<file path="config.mk">
export PLATFORM = ihp-sg13g2
export DESIGN_NAME = mult_lut_ctrl
export DESIGN_NICKNAME = d
export VERILOG_FILES = /design/src/rtl/mult_lut_pkg.sv /design/src/rtl/mult_lut_ctrl.sv
export SDC_FILE = /design/constraint.sdc
export NUM_CORES = 1
export LEC_CHECK = 0
export BUFFER_PORTS_ARGS = -buffer_cell sg13g2_buf_2
export CAP_MARGIN = 10
export CORE_AREA = 18 18 81 84
export CTS_BUF_LIST = sg13g2_buf_4
export CTS_CLUSTER_DIAMETER = 40
export DETAILED_ROUTE_END_ITERATION = 8
export DIE_AREA = 0 0 99 102
export PLACE_DENSITY = 0.59
export SYNTH_ARGS = -nofsm -noshare
export SYNTH_HDL_FRONTEND = slang
export SYNTH_SLANG_ARGS = --single-unit
</file>
<file path="constraint.sdc">
create_clock -name clk -period 0.9 [get_ports clk]
set_input_delay 0.045 -clock clk [delete_from_list [all_inputs] [get_ports clk]]
set_output_delay 0.045 -clock clk [all_outputs]
set_load 0.02 [all_outputs]
</file>
<file path="src/rtl/mult_lut_pkg.sv">
// Shared types and defaults for the LUT-based multiplier controller.
package mult_lut_pkg;

    typedef enum logic [1:0] {
        IDLE = 2'd0,
        READ = 2'd1,
        HOLD = 2'd2
    } state_e;

    localparam int N_DEF       = 2;
    localparam int RD_LAT_DEF  = 1;
    localparam int ACC_GUARD_W = 4;

endpackage

</file>
<file path="src/rtl/mult_lut_ctrl.sv">
// Controller that looks up a*b in an external product ROM and returns it over a valid/ready handshake.
// Optional running accumulator of captured products when MULT_LUT_ACC_EN is defined.
module mult_lut_ctrl
    import mult_lut_pkg::*;
#(
    parameter int N      = N_DEF,
    parameter int RD_LAT = RD_LAT_DEF
) (
    input  logic           clk,
    input  logic           rst_n,
    input  logic           in_valid,
    output logic           in_ready,
    input  logic [N-1:0]   a,
    input  logic [N-1:0]   b,
    output logic [2*N-1:0] rom_addr,
    output logic           rom_en,
    output logic           rom_read_en,
    input  logic [2*N-1:0] rom_data,
    output logic           out_valid,
    input  logic           out_ready,
    output logic [2*N-1:0] product,
    output logic           busy
`ifdef MULT_LUT_ACC_EN
    ,
    input  logic                       acc_clr,
    output logic [2*N+ACC_GUARD_W-1:0] acc_out
`endif
);

    // Wide enough for the largest supported read latency (15).
    localparam int               CNT_W    = 4;
    localparam logic [CNT_W-1:0] CNT_LOAD = CNT_W'(RD_LAT - 1);

    state_e           state_q, state_d;
    logic [CNT_W-1:0] cnt_q, cnt_d;
    logic [2*N-1:0]   addr_q, addr_d;
    logic [2*N-1:0]   prod_q, prod_d;
    logic             xfer;
    logic             capture;

    assign in_ready = (state_q == IDLE) || ((state_q == HOLD) && out_ready);
    assign xfer     = in_valid && in_ready;

    // A transfer is only possible from IDLE or a draining HOLD, so it always restarts READ.
    always_comb begin
        state_d = state_q;
        cnt_d   = cnt_q;
        addr_d  = addr_q;
        prod_d  = prod_q;
        capture = 1'b0;
        if (xfer) begin
            state_d = READ;
            cnt_d   = CNT_LOAD;
            addr_d  = {a, b};
        end else begin
            case (state_q)
                READ: begin
                    if (cnt_q == '0) begin
                        prod_d  = rom_data;
                        capture = 1'b1;
                        state_d = HOLD;
                    end else begin
                        cnt_d = cnt_q - 1'b1;
                    end
                end
                HOLD: begin
                    if (out_ready) begin
                        state_d = IDLE;
                    end
                end
                default: begin
                    state_d = IDLE;
                end
            endcase
        end
    end

    always_ff @(posedge clk or negedge rst_n) begin
        if (!rst_n) begin
            state_q <= IDLE;
            cnt_q   <= '0;
            addr_q  <= '0;
            prod_q  <= '0;
        end else begin
            state_q <= state_d;
            cnt_q   <= cnt_d;
            addr_q  <= addr_d;
            prod_q  <= prod_d;
        end
    end

    assign rom_en      = (state_q == READ);
    assign rom_read_en = (state_q == READ);
    assign out_valid   = (state_q == HOLD);
    assign busy        = (state_q != IDLE);
    assign rom_addr    = addr_q;
    assign product     = prod_q;

`ifdef MULT_LUT_ACC_EN
    logic [2*N+ACC_GUARD_W-1:0] acc_q;

    // Clear wins over an add landing on the same edge.
    always_ff @(posedge clk or negedge rst_n) begin
        if (!rst_n) begin
            acc_q <= '0;
        end else if (acc_clr) begin
            acc_q <= '0;
        end else if (capture) begin
            acc_q <= acc_q + {{ACC_GUARD_W{1'b0}}, rom_data};
        end
    end

    assign acc_out = acc_q;
`endif

endmodule

</file>
<file path="ihp-sg13g2_excerpts/config.mk">
# Excerpt of ihp-sg13g2/config.mk
# A value set with ?= is a default, which the design's own settings replace.
export DONT_USE_CELLS += \
sg13g2_lgcp_1 \
sg13g2_sighold \
sg13g2_slgcp_1 \
sg13g2_dfrbp_2
export IO_PLACER_V ?= Metal2
export IO_PLACER_H ?= Metal3
export CORE_MARGIN ?= 17.5
export PLACE_DENSITY ?= 0.65
export MIN_ROUTING_LAYER    ?= Metal2
export MAX_ROUTING_LAYER    ?= Metal5
</file>
<file path="ihp-sg13g2_excerpts/tech.lef">
# Excerpt of ihp-sg13g2/lef/sg13g2_tech.lef
LAYER Metal1
  TYPE ROUTING ;
  DIRECTION HORIZONTAL ;
  PITCH 0.42 ;
  WIDTH 0.16 ;
END Metal1
LAYER Metal2
  TYPE ROUTING ;
  DIRECTION VERTICAL ;
  PITCH 0.48 ;
  WIDTH 0.20 ;
END Metal2
LAYER Metal3
  TYPE ROUTING ;
  DIRECTION HORIZONTAL ;
  PITCH 0.42 ;
  WIDTH 0.20 ;
END Metal3
LAYER Metal4
  TYPE ROUTING ;
  DIRECTION VERTICAL ;
  PITCH 0.48 ;
  WIDTH 0.20 ;
END Metal4
LAYER Metal5
  TYPE ROUTING ;
  DIRECTION HORIZONTAL ;
  PITCH 0.42 ;
  WIDTH 0.20 ;
END Metal5
# Excerpt of ihp-sg13g2/lef/sg13g2_stdcell.lef
SITE CoreSite
  CLASS CORE ;
  SIZE 0.48 BY 3.78 ;
END CoreSite
</file>
<file path="ihp-sg13g2_excerpts/setRC.tcl">
# Excerpt of ihp-sg13g2/setRC.tcl
# kohm/um and pF/um, for estimates until the routed wires are extracted.
set_layer_rc -layer Metal2 -resistance 2.53519E-03 -capacitance 1.69121E-04
set_layer_rc -layer Metal3 -resistance 1.54329E-03 -capacitance 1.82832E-04
set_layer_rc -layer Metal4 -resistance 6.31424E-04 -capacitance 1.66454E-04
set_layer_rc -layer Metal5 -resistance 6.84051E-04 -capacitance 8.57431E-05
set_wire_rc -signal -resistance 2.07259E-03 -capacitance 1.73072E-04
set_wire_rc -clock -resistance 2.48603E-03 -capacitance 1.44812E-04
</file>
<file path="ihp-sg13g2_excerpts/cells.lib">
/* Parts of the Liberty data used for synthesis and timing (excerpt, values as in the source).
   Cells: for some kinds of gate, the type with the most instances after synthesis (run 1). It also
   covers part of the worst setup path after synthesis (run 1). Some of that path's arcs have their
   delay table, in full. Of an arc's conditions, only those that set its delay on the path are kept.
   The other tables are samples, cut to their first index points. Other cells, attributes and tables
   are omitted. */
/* ihp-sg13g2/lib/sg13g2_stdcell_typ_1p20V_25C.lib */
library (sg13g2_stdcell_typ_1p20V_25C) {
  delay_model : table_lookup;
  capacitive_load_unit (1,pf);
  leakage_power_unit : "1pW";
  time_unit : "1ns";
  voltage_unit : "1V";
  input_threshold_pct_fall : 50;
  input_threshold_pct_rise : 50;
  nom_temperature : 25;
  nom_voltage : 1.2;
  output_threshold_pct_fall : 50;
  output_threshold_pct_rise : 50;
  slew_lower_threshold_pct_fall : 20;
  slew_lower_threshold_pct_rise : 20;
  slew_upper_threshold_pct_fall : 80;
  slew_upper_threshold_pct_rise : 80;
  operating_conditions (sg13g2_stdcell_typ_1p20V_25C) {
    process : 1;
    temperature : 25;
    voltage : 1.2;
  }
  power_lut_template (POWER_7x7ds1) {
    variable_1 : input_transition_time;
    variable_2 : total_output_net_capacitance;
  }
  lu_table_template (TIMING_DELAY_7x7ds1) {
    variable_1 : input_net_transition;
    variable_2 : total_output_net_capacitance;
  }
  power_lut_template (passive_POWER_7x1ds1) {
    variable_1 : input_transition_time;
  }
  cell (sg13g2_a21oi_1) {
    area : 9.072;
    cell_leakage_power : 114.477;
    pin (Y) {
      direction : "output";
      function : "!((A1*A2)+B1)";
      max_capacitance : 0.3;
    }
    pin (A1) {
      direction : "input";
      capacitance : 0.00301392;
    }
    pin (A2) {
      direction : "input";
      capacitance : 0.00304949;
    }
    pin (B1) {
      direction : "input";
      capacitance : 0.00287829;
    }
  }
  cell (sg13g2_dfrbpq_1) {
    area : 48.9888;
    cell_leakage_power : 510.516;
    pin (Q) {
      direction : "output";
      function : "IQ";
      max_capacitance : 0.3;
    }
    pin (CLK) {
      direction : "input";
      capacitance : 0.00276968;
      internal_power () {
        rise_power (passive_POWER_7x1ds1) {
          index_1 ("0.0186, 0.0966, 0.174");
          values ( \
            "0.0110468, 0.0106605, 0.0106869" \
          );
        }
      }
    }
    pin (D) {
      direction : "input";
      capacitance : 0.00141962;
    }
    pin (RESET_B) {
      direction : "input";
      capacitance : 0.00508666;
    }
    ff (IQ,IQN) {
      clear : "RESET_B'";
      clocked_on : "CLK";
      next_state : "D";
    }
  }
  cell (sg13g2_mux2_1) {
    area : 18.144;
    cell_leakage_power : 246.339;
    pin (X) {
      direction : "output";
      function : "(!S*A0)+(S*A1)";
      max_capacitance : 0.3;
      timing () {
        related_pin : "S";
        timing_sense : negative_unate;
        timing_type : combinational;
        when : "(A0 * !A1)";
        cell_rise (TIMING_DELAY_7x7ds1) {
          index_1 ("0.0186, 0.0966, 0.174, 0.3294, 0.6408, 1.263, 2.5074");
          index_2 ("0.001, 0.0234, 0.039, 0.0648, 0.108, 0.18, 0.3");
          values ( \
            "0.115562, 0.184804, 0.228487, 0.300162, 0.420002, 0.619189, 0.950864", \
            "0.148863, 0.218209, 0.261906, 0.333675, 0.453421, 0.652689, 0.984593", \
            "0.169573, 0.238893, 0.282511, 0.354227, 0.473924, 0.673092, 1.00505", \
            "0.198968, 0.268352, 0.312032, 0.383808, 0.503451, 0.702602, 1.03451", \
            "0.239616, 0.309238, 0.352924, 0.424786, 0.544443, 0.743686, 1.07545", \
            "0.291374, 0.361519, 0.405289, 0.477068, 0.596893, 0.796155, 1.12786", \
            "0.354329, 0.426147, 0.46997, 0.541779, 0.661602, 0.861093, 1.19323" \
          );
        }
      }
      internal_power () {
        related_pin : "S";
        rise_power (POWER_7x7ds1) {
          index_1 ("0.0186, 0.0966");
          index_2 ("0.001, 0.0234");
          values ( \
            "0.00907677, 0.00945737", \
            "0.00898543, 0.00934673" \
          );
        }
      }
    }
    pin (A0) {
      direction : "input";
      capacitance : 0.00278055;
    }
    pin (A1) {
      direction : "input";
      capacitance : 0.00288461;
    }
    pin (S) {
      direction : "input";
      capacitance : 0.00505031;
    }
  }
  cell (sg13g2_nor4_2) {
    area : 21.7728;
    pin (Y) {
      direction : "output";
      function : "!(A+B+C+D)";
      max_capacitance : 0.6;
      timing () {
        related_pin : "A";
        timing_sense : negative_unate;
        timing_type : combinational;
        cell_rise (TIMING_DELAY_7x7ds1) {
          index_1 ("0.0186, 0.0966, 0.174, 0.3294, 0.6408, 1.263, 2.5074");
          index_2 ("0.001, 0.0468, 0.078, 0.1296, 0.216, 0.36, 0.6");
          values ( \
            "0.111204, 0.386114, 0.570494, 0.875226, 1.38517, 2.23498, 3.65122", \
            "0.13666, 0.41212, 0.597162, 0.9026, 1.41326, 2.26325, 3.67965", \
            "0.153314, 0.431654, 0.616906, 0.92241, 1.43355, 2.28362, 3.69974", \
            "0.175937, 0.465974, 0.651832, 0.95763, 1.47227, 2.31937, 3.73643", \
            "0.202236, 0.523651, 0.715443, 1.02435, 1.53574, 2.3867, 3.80406", \
            "0.226634, 0.61119, 0.819002, 1.14323, 1.66535, 2.51877, 3.93516", \
            "0.251214, 0.738489, 0.981652, 1.3404, 1.89618, 2.77534, 4.20275" \
          );
        }
      }
    }
    pin (A) {
      direction : "input";
      capacitance : 0.00575888;
    }
    pin (B) {
      direction : "input";
      capacitance : 0.00571716;
    }
    pin (C) {
      direction : "input";
      capacitance : 0.00567206;
    }
    pin (D) {
      direction : "input";
      capacitance : 0.00553397;
    }
  }
  cell (sg13g2_o21ai_1) {
    area : 9.072;
    cell_leakage_power : 126.64;
    pin (Y) {
      direction : "output";
      function : "!((A1+A2)*B1)";
      max_capacitance : 0.3;
    }
    pin (A1) {
      direction : "input";
      capacitance : 0.00337155;
    }
    pin (A2) {
      direction : "input";
      capacitance : 0.0033406;
    }
    pin (B1) {
      direction : "input";
      capacitance : 0.00320963;
    }
  }
}
</file>
======== Word level (Yosys, flattened, before mapping) ========
Index checks and enable logic that the tools add are counted.
storage, ports and cells
  bits in registers ....................... 14
  input port bits ......................... 12
  output and inout port bits .............. 13
  word-level logic and storage cells ...... 28
cells by class
  $add $sub $neg .......................... 1
  equality and inequality tests ........... 5
  mux-type cells .......................... 7
  bitwise operators ....................... 1
  reductions and logical operators ........ 10
operators by type and width
  operator               number
  $mux W4                3
  $mux W2                3
  $ne A3 B1 Y1 const B   2
  $logic_not A4 Y1       1
  $pmux W2 S2            1
  $reduce_and A2 Y1      2
  $reduce_bool A2 Y1     2
  $sub A4 B1 Y4 const B  1
  $reduce_and A3 Y1      1
  $eq A2 B1 Y1 const B   1
  $eq A2 B2 Y1 const B   1
  $logic_and A1 B1 Y1    2
  $logic_not A2 Y1       1
  $ne A2 B2 Y1 const B   1
  $logic_or A1 B1 Y1     1
  $not A1 Y1             1

======== Longest topological paths before layout ========
Gate-level depths: netlist (run 1).
  word-level depth ........................ 6
  depth in mapped cells ................... 4
  mapped depth without buffers ............ 4

======== Least setup slack after synthesis (run 1) ========
Ideal clock, no wire load.
  kind .................................... register -> register
  from .................................... reg cnt_q[0]
  to ...................................... reg prod_q[0] (netlist: product[0])
  library setup time ...................... 0.119 ns
  data arrival time ....................... 0.651 ns
  data required time ...................... 0.781 ns
  slack ................................... 0.130 ns
  cell stages (with the launch flop) ...... 4
  buffers on the path ..................... 0
  period minus slack after synthesis ...... 0.770 ns
  cell sequence ........................... dfrbpq_1 nor4_2 nand2_2 mux2_1
between the ends
  word-level cells in the longest chain between the ends .. 2
ends and longest elaborated chain
  what                         line                 text
  start: declaration           mult_lut_ctrl.sv:35  logic [CNT_W-1:0] cnt_q, cnt_d;
  start signal: assignment     mult_lut_ctrl.sv:86  cnt_q <= cnt_d;
  $logic_not A4 Y1             mult_lut_ctrl.sv:58  if (cnt_q == '0) begin
  $reduce_and A3 Y1 (no line)  --
  end signal: assignment       mult_lut_ctrl.sv:88  prod_q <= prod_d;
  end: declaration             mult_lut_ctrl.sv:37  logic [2*N-1:0] prod_q, prod_d;
No other way between the ends.
A chain may end at the register's enable or synchronous reset.

======== Worst setup path after layout (run 1) ========
  from .................................... reg cnt_q[1]
  to ...................................... reg prod_q[2] (netlist: product[2])
The elaborated chain is that of the path after synthesis.

======== Use of the excerpt's cells after synthesis (run 1) ========
cells by type
  cell type         number  total area (um^2)
  dfrbpq_1          14      685.8
  mux2_1            8       145.2
  a21oi_1           4       36.3
  o21ai_1           3       27.2
  nor4_2            1       21.8
  other types (17)  24      228.6
  all cells         54      1144.9

======== Slew, load and delay along the worst setup path after synthesis (run 1) ========
Ideal clock, no wire load.
start of the path
  kind .................................... register -> register
  clock arrival at the launching flip-flop .. 0.0000 ns
arc by arc
  cell type  arc       transitions   slew at the input (ns)  load (pF)  arc delay (ns)
  dfrbpq_1   CLK -> Q  rise -> fall  0.0000                  0.0226     0.1981
  nor4_2     A -> Y    fall -> rise  0.0764                  0.0095     0.1810
  nand2_2    B -> Y    rise -> fall  0.1441                  0.0229     0.1247
  mux2_1     S -> X    fall -> rise  0.0903                  0.0014     0.1474
at the end point
  data arrival time ....................... 0.6514 ns
  data required time ...................... 0.7812 ns
  slack ................................... 0.1299 ns

==> results of run 1 <==
==> cells in the final DEF (no fill, tap or decap), types with 2 or more instances in the layout <==
cell      count
buf_4         4
o21ai_1       3
or4_1         2
nor3_1        2
nand2_1       3
buf_1         2
inv_1         3
mux2_1        8
a21oi_1       4
buf_2        25
dfrbpq_1     13
==> where the power goes <==
group          internal [W]  switching, W
logic              0.000229      0.000236
registers           0.00105     0.0000562
clock network      0.000123      0.000118
==> path summary, 6_finish.rpt <==
| kind | from | to | slack [ns] | depth (start not counted) |
|---|---|---|---|---|
| setup / recovery | cnt_q[1] | product[2] | 0.07 | 3 |
| hold / removal | rom_data[0] | product[0] | 0.06 | 2 |
| setup reg to reg | cnt_q[1] | product[2] | 0.07 | 3 |
| hold reg to reg | rom_addr[2] | rom_addr[2] | 0.32 | 1 |
| max in group asynchronous | rst_n | cnt_q[0] | 0.59 | 2 |
| min in group asynchronous | rst_n | state_q[1] | 0.11 | 1 |
==> logic make-up (layout without fill, tap and decap cells) <==
family / count (synthesis) / count (layout) / synth area share (%)
AO/OA/AOI/OAI: 7 / 7 / 5.547
buffers and inverters: 6 / 35 / 3.645
flip-flops: 14 / 14 / 59.90
multiplexers: 8 / 8 / 12.68
AND/OR/NAND/NOR: 19 / 19 / 18.23
==> critical path: stages, from the launching register on <==
cell	delay, ns
dfrbpq_1	0.23
nor4_2	0.18
nand2_2	0.14
mux2_1	0.16
==> routing by layer <==
metal	vias to the layer above	share of wire, %
Metal5	-	0
Metal2	204	60
Metal3	0	40
Metal1	259	-
Metal4	0	0
==> through the flow <==
step / setup slack, ns / instance area, sq um
global placement: 0.09202 / 1379
CTS: 0.04548 / 1422
global route: 0.003241 / 1432
detailed placement: 0.06361 / 1379
finish: 0.06842 / 1432
floorplan: 0.1299 / 1145
==> area by class of cell <==
type,count,area [sq um],area share [%]
multi-input cells,34,417.3,29.15
inverters,4,27.22,1.901
flip-flops and latches,14,687.7,48.04
repair buffers,28,255.8,17.87
clock buffers,3,43.55,3.042
==> Yosys cell counts, types with 2 or more instances <==
master and count:
nand2_1 3, a21oi_1 4, mux2_1 8, inv_1 3
dfrbpq_1 14, buf_1 2, o21ai_1 3, or4_1 2
nor3_1 2
==> sequential cells by signal (all words and copies together), names as in the netlist <==
name,flops
product,4
state_q,2
cnt_q,4
rom_addr,4
==> timing repair <==
item                                   CTS  global route
setup buffers                            0             1
gates resized for setup                  0             1
setup endpoints to repair                0             2
endpoints found under the hold margin    0             0
==> flow_metrics.py, run 1 <==
metrics = {
    "status": {
        "status": "complete, no violations",
    },
    "synth": {
        "syn-num-nets": 66,
        "post_synth.cell_area_avg_sq_um": 21.20,
        "synth_seq_cells": 14,
        "postSynthCellCount": 54,
        "dominantRegCellSynth": "dfrbpq_1",
        "yosysSeqAreaShare_pct": 59.90,
        "ys_warn_count": 1,
        "ys_types": 22,
        "synth_area_sq_um": 1145,
        "yosysTopAreaCell": "dfrbpq_1",
        "synth_area_leaders": "dfrbpq_1, mux2_1, a21oi_1",
        "synth.top_cell.area_share_pct": 59.90,
    },
    "sta": {
        "min_period_ns": 0.8316,
        "relSlewSlack_pct": 93.92,
        "tns_ns": 0,
        "hold_viol": 0,
        "tightest_slew_ns": 0.1524,
        "setup_viol": 0,
        "finClkSkew_ns": 0.001052,
        "post-route-period-util_pct": 92.40,
        "rsz0062_at_grt": "no",
        "drv_slew": 0,
        "finalHoldWorstSlack_ns": 0.06151,
        "max_freq_mhz": 1203,
        "drv_fanout": 0,
    },
    "global_routing": {
        "grt.overflow.total": 0,
        "gr-usage-all-layers_pct": 3.066,
        "grt_pass1_wl_mm": 3.304,
        "grt_pass1_vias": 496,
        "grt_max_degree": 9,
        "groute.layer.metal4.usage_pct": 0,
        "top_usage_layer": "Metal2",
        "metal2_usage_pct": 8.322,
        "antenna_found_initial": 0,
        "gr-usage-metal3_pct": 4.348,
    },
    "final_layout": {
        "fin_cells": 83,
        "fin_util_pct": 35.70,
        "area_growth_pct": 25.04,
        "nets": 97,
        "drive_gt1_share_pct": 43.37,
        "fillers": 263,
        "num_antenna_cells": 0,
    },
    "clock_tree": {
        "cts_tree": "built",
        "clock_latency_ns": 0.17,
        "numCtsBuffers": 3,
        "ctsHoldBuffers": 0,
        "path_clk_slew_ns": 0.05,
        "cts-root-buf": "buf_4",
        "cts.htree.levels": 1,
        "cts_num_sinks": 14,
        "ctsLongestPathBuffers": 2,
    },
    "hold_path": {
        "min_path_type": "input pin to register",
    },
    "critical_path": {
        "cp.required_ns": 0.96,
        "start_kind": "register",
        "cp-end-kind": "register",
        "worstPathMaxFanout": 6,
        "worstSetupPathType": "register to register",
        "cp.arrival_ns": 0.89,
    },
    "drt": {
        "wire_per_inst_microns": 24.90,
        "routed-via-count": 463,
        "drc": 0,
        "wl_metal2_mm": 1.243,
        "wl_mm": 2.067,
        "ant_nets": 0,
        "dr_wl_metal3_microns": 824,
        "drt-vias-per-instance": 5.578,
        "wl_metal4_microns": 0,
        "drt_iter0_markers": 30,
        "drt_pass1_iterations": 3,
    },
    "power_and_ir_drop": {
        "power.total_w": 0.001816,
        "powerDensity_nw_per_um2": 1268,
        "leakage_nw": 167.1,
        "ir_drop_mv": 4.583,
    },
    "floorplan": {
        "row_count": 17,
        "die_area_sq_um": 10100,
        "initial_utilization_pct": 28.55,
        "core_area_sq_um": 4010,
        "tap_cells": 0,
        "die_w_microns": 99,
        "io_pins": 25,
        "die_y_microns": 102,
    },
    "placed_design": {
        "gp_congestion": 0.4597,
        "portBuffers": 24,
        "place_hpwl_mm": 1.680,
        "place_inst": 79,
    },
    "run": {
        "maxCapViolCount": 0,
    },
}
(Power assumes the default switching activity.)
==> inputs of run 2 (changes only) <==
--- a/config.mk
+++ b/config.mk
@@ -12,7 +12,6 @@
 export CTS_CLUSTER_DIAMETER = 40
 export DETAILED_ROUTE_END_ITERATION = 8
 export DIE_AREA = 0 0 99 102
-export PLACE_DENSITY = 0.59
 export SYNTH_ARGS = -nofsm -noshare
 export SYNTH_HDL_FRONTEND = slang
 export SYNTH_SLANG_ARGS = --single-unit
==> constraint.sdc (replaced) <==
create_clock -name clk -period 1 [get_ports clk]
set_input_delay 0.05 -clock clk [delete_from_list [all_inputs] [get_ports clk]]
set_output_delay 0.05 -clock clk [all_outputs]
set_load 0.02 [all_outputs]
==> run 2 against run 1 <==
Sequential power is 11% lower; cell area is 1.1% lower; combinational power decreased by 10%; via count is 4.3% higher; critical endpoint is now product[1]; cell count fell by 1.2%; largest cell class unchanged; first-iteration DRC count grew 17%; largest power group unchanged; fmax shrank 5.9%; register-to-register slack improved by 0.05 ns; clock skew about the same; setup slack improved by 0.048 ns; hold slack gained 0.0050 ns; utilization is 0.41 points lower.
==> flow_metrics.py, run 2 (synthesis gave the netlist of run 1 again) <==
metrics = {
    "power_and_ir_drop": {
        "leakage_nw": 167.5,
        "power.total_w": 0.001625,
        "power.switching_w": 0.0003693,
        "clockPowerShare_pct": 13.2,
        "powerDensity_nw_per_um2": 1148,
        "switching_share_pct": 22.72,
        "p_comb_share_pct": 25.7,
        "seq_power_share_pct": 61.1,
        "intPower_w": 0.001256,
        "ir_drop_mv": 16.47,
    },
    "sta": {
        "max_freq_mhz": 1132,
        "tns_ns": 0,
        "tightest_slew_ns": 0.1649,
        "setup_viol": 0,
        "finClkSkew_ns": 0.0006969,
        "post-route-period-util_pct": 88.37,
        "min_period_ns": 0.8837,
        "drv_slew": 0,
        "hold_viol": 0,
        "drv_fanout": 0,
        "relSlewSlack_pct": 93.42,
        "rsz0062_at_grt": "no",
    },
    "drt": {
        "routed-via-count": 483,
        "wire_per_inst_microns": 25.48,
        "drc": 0,
        "ant_nets": 0,
        "drt-vias-per-instance": 5.890,
        "drt_iter0_markers": 35,
        "wl_mm": 2.089,
        "drt_pass1_iterations": 4,
    },
    "critical_path": {
        "start_kind": "register",
        "crit_end": "product[1]",
        "worstPathMaxFanout": 7,
        "cp.arrival_ns": 0.94,
        "cp.depth": 3,
        "path_cells": "nor4_2, nand2_2, mux2_1",
        "r2r_cells": 3,
        "path_delay_family": "simple AND/OR/NAND/NOR gates",
        "slowest_stage": "dfrbpq_1",
        "worstSetupPathType": "register to register",
        "cp.required_ns": 1.06,
        "rrSetupSlack_ns": 0.12,
        "cp_slowest_stage_delay_ns": 0.24,
        "r2r-end": "product[1]",
        "critical_path_buf_inv_count": 0,
        "cp-end-kind": "register",
        "reg2reg_from": "cnt_q[0]",
        "critPathLaunch": "cnt_q[0]",
    },
    "clock_tree": {
        "clock_latency_ns": 0.17,
        "cts_tree": "built",
        "cts_num_sinks": 14,
        "numCtsBuffers": 3,
        "cts-root-buf": "buf_4",
        "path_clk_slew_ns": 0.05,
        "cts.htree.levels": 1,
        "ctsHoldBuffers": 0,
        "cts_setup_buffers": 0,
        "cts_resized": 0,
        "ctsLongestPathBuffers": 2,
    },
    "final_layout": {
        "layout_common_cells": "buf_2, dfrbpq_1, mux2_1",
        "area_growth_pct": 23.61,
        "fillers": 269,
        "drive_gt1_share_pct": 41.46,
        "nets": 96,
        "layout_commonest_cell": "buf_2",
        "num_antenna_cells": 0,
        "multiInputGateArea_sq_um": 417.3,
        "seq_area_sq_um": 685.8,
    },
    "floorplan": {
        "core_area_sq_um": 4010,
        "die_area_sq_um": 10100,
        "tap_cells": 0,
        "row_count": 17,
        "initial_utilization_pct": 28.55,
        "die_w_microns": 99,
        "die_y_microns": 102,
        "io_pins": 25,
    },
    "global_routing": {
        "grt_pass1_vias": 530,
        "grt_max_degree": 9,
        "gr-usage-all-layers_pct": 3.077,
        "grt_pass1_wl_mm": 3.304,
        "antenna_found_initial": 0,
        "grt.overflow.total": 0,
    },
    "run": {
        "maxCapViolCount": 0,
    },
    "status": {
        "status": "complete, no violations",
    },
    "placed_design": {
        "gp_congestion": 0.5017,
        "place_hpwl_mm": 1.715,
        "portBuffers": 24,
    },
    "hold_path": {
        "hold_depth": 2,
        "min_path_type": "input pin to register",
    },
}
[run 2: cell count changes in the layout (fill, tap and decap cells not counted), sizes merged]
cell,previous run,this run
buf,31,30
[run 2: through the flow]
stage          worst slack (ns)  instances  instance area, sq um  hold slack [ns]  utilization (%)
2_1_floorplan            0.2299         54                  1145           0.1470                -
3_3_place_gp             0.1284         79                  1372           0.2462            34.21
3_5_place_dp             0.1271         79                  1372           0.2443            34.21
4_1_cts                  0.1112         82                  1415          0.06184            35.29
5_1_grt                 0.05562         82                  1415          0.06479            35.29
6_report                 0.1163         82                  1415          0.06647            35.29
[run 2: power groups by stage]
| stage | clock (W) | sequential [W] | combinational (W) |
|---|---|---|---|
| floorplan | 0 | 0.00107 | 0.000171 |
| detailed placement | 0 | 0.00101 | 0.000424 |
| finish | 0.000215 | 0.000993 | 0.000418 |
| CTS | 0.000220 | 0.000995 | 0.000428 |
| global placement | 0 | 0.00100 | 0.000423 |
| global route | 0.000238 | 0.00101 | 0.000454 |
[run 2: how the worst min path moves through the flow]
stage / from / end / slack [ns]
3_5_place_dp: rom_data[0] / product[0] / 0.24
6_report: rom_data[0] / product[0] / 0.07
4_1_cts: rom_data[0] / product[0] / 0.06
2_1_floorplan: rst_n / cnt_q[0] / 0.15
3_3_place_gp: rom_data[0] / product[0] / 0.25
5_1_grt: rom_data[0] / product[0] / 0.06
[run 2: metal layers]
metal / GRT usage [%] / vias up / wire length, microns / share of wire [%]
Metal4: 0 / 0 / 10 / 0.48
Metal5: 0 / - / 0 / 0
Metal3: 5.128 / 7 / 961 / 46
Metal2: 7.381 / 217 / 1118 / 54
Metal1: - / 259 / - / -
[run 2: cell type report]
cell class | count | share of cell area, %
repair buffers | 27 | 17.05
inverters | 4 | 1.923
clock buffers | 3 | 3.077
multi-input cells | 34 | 29.49
flip-flops and latches | 14 | 48.46
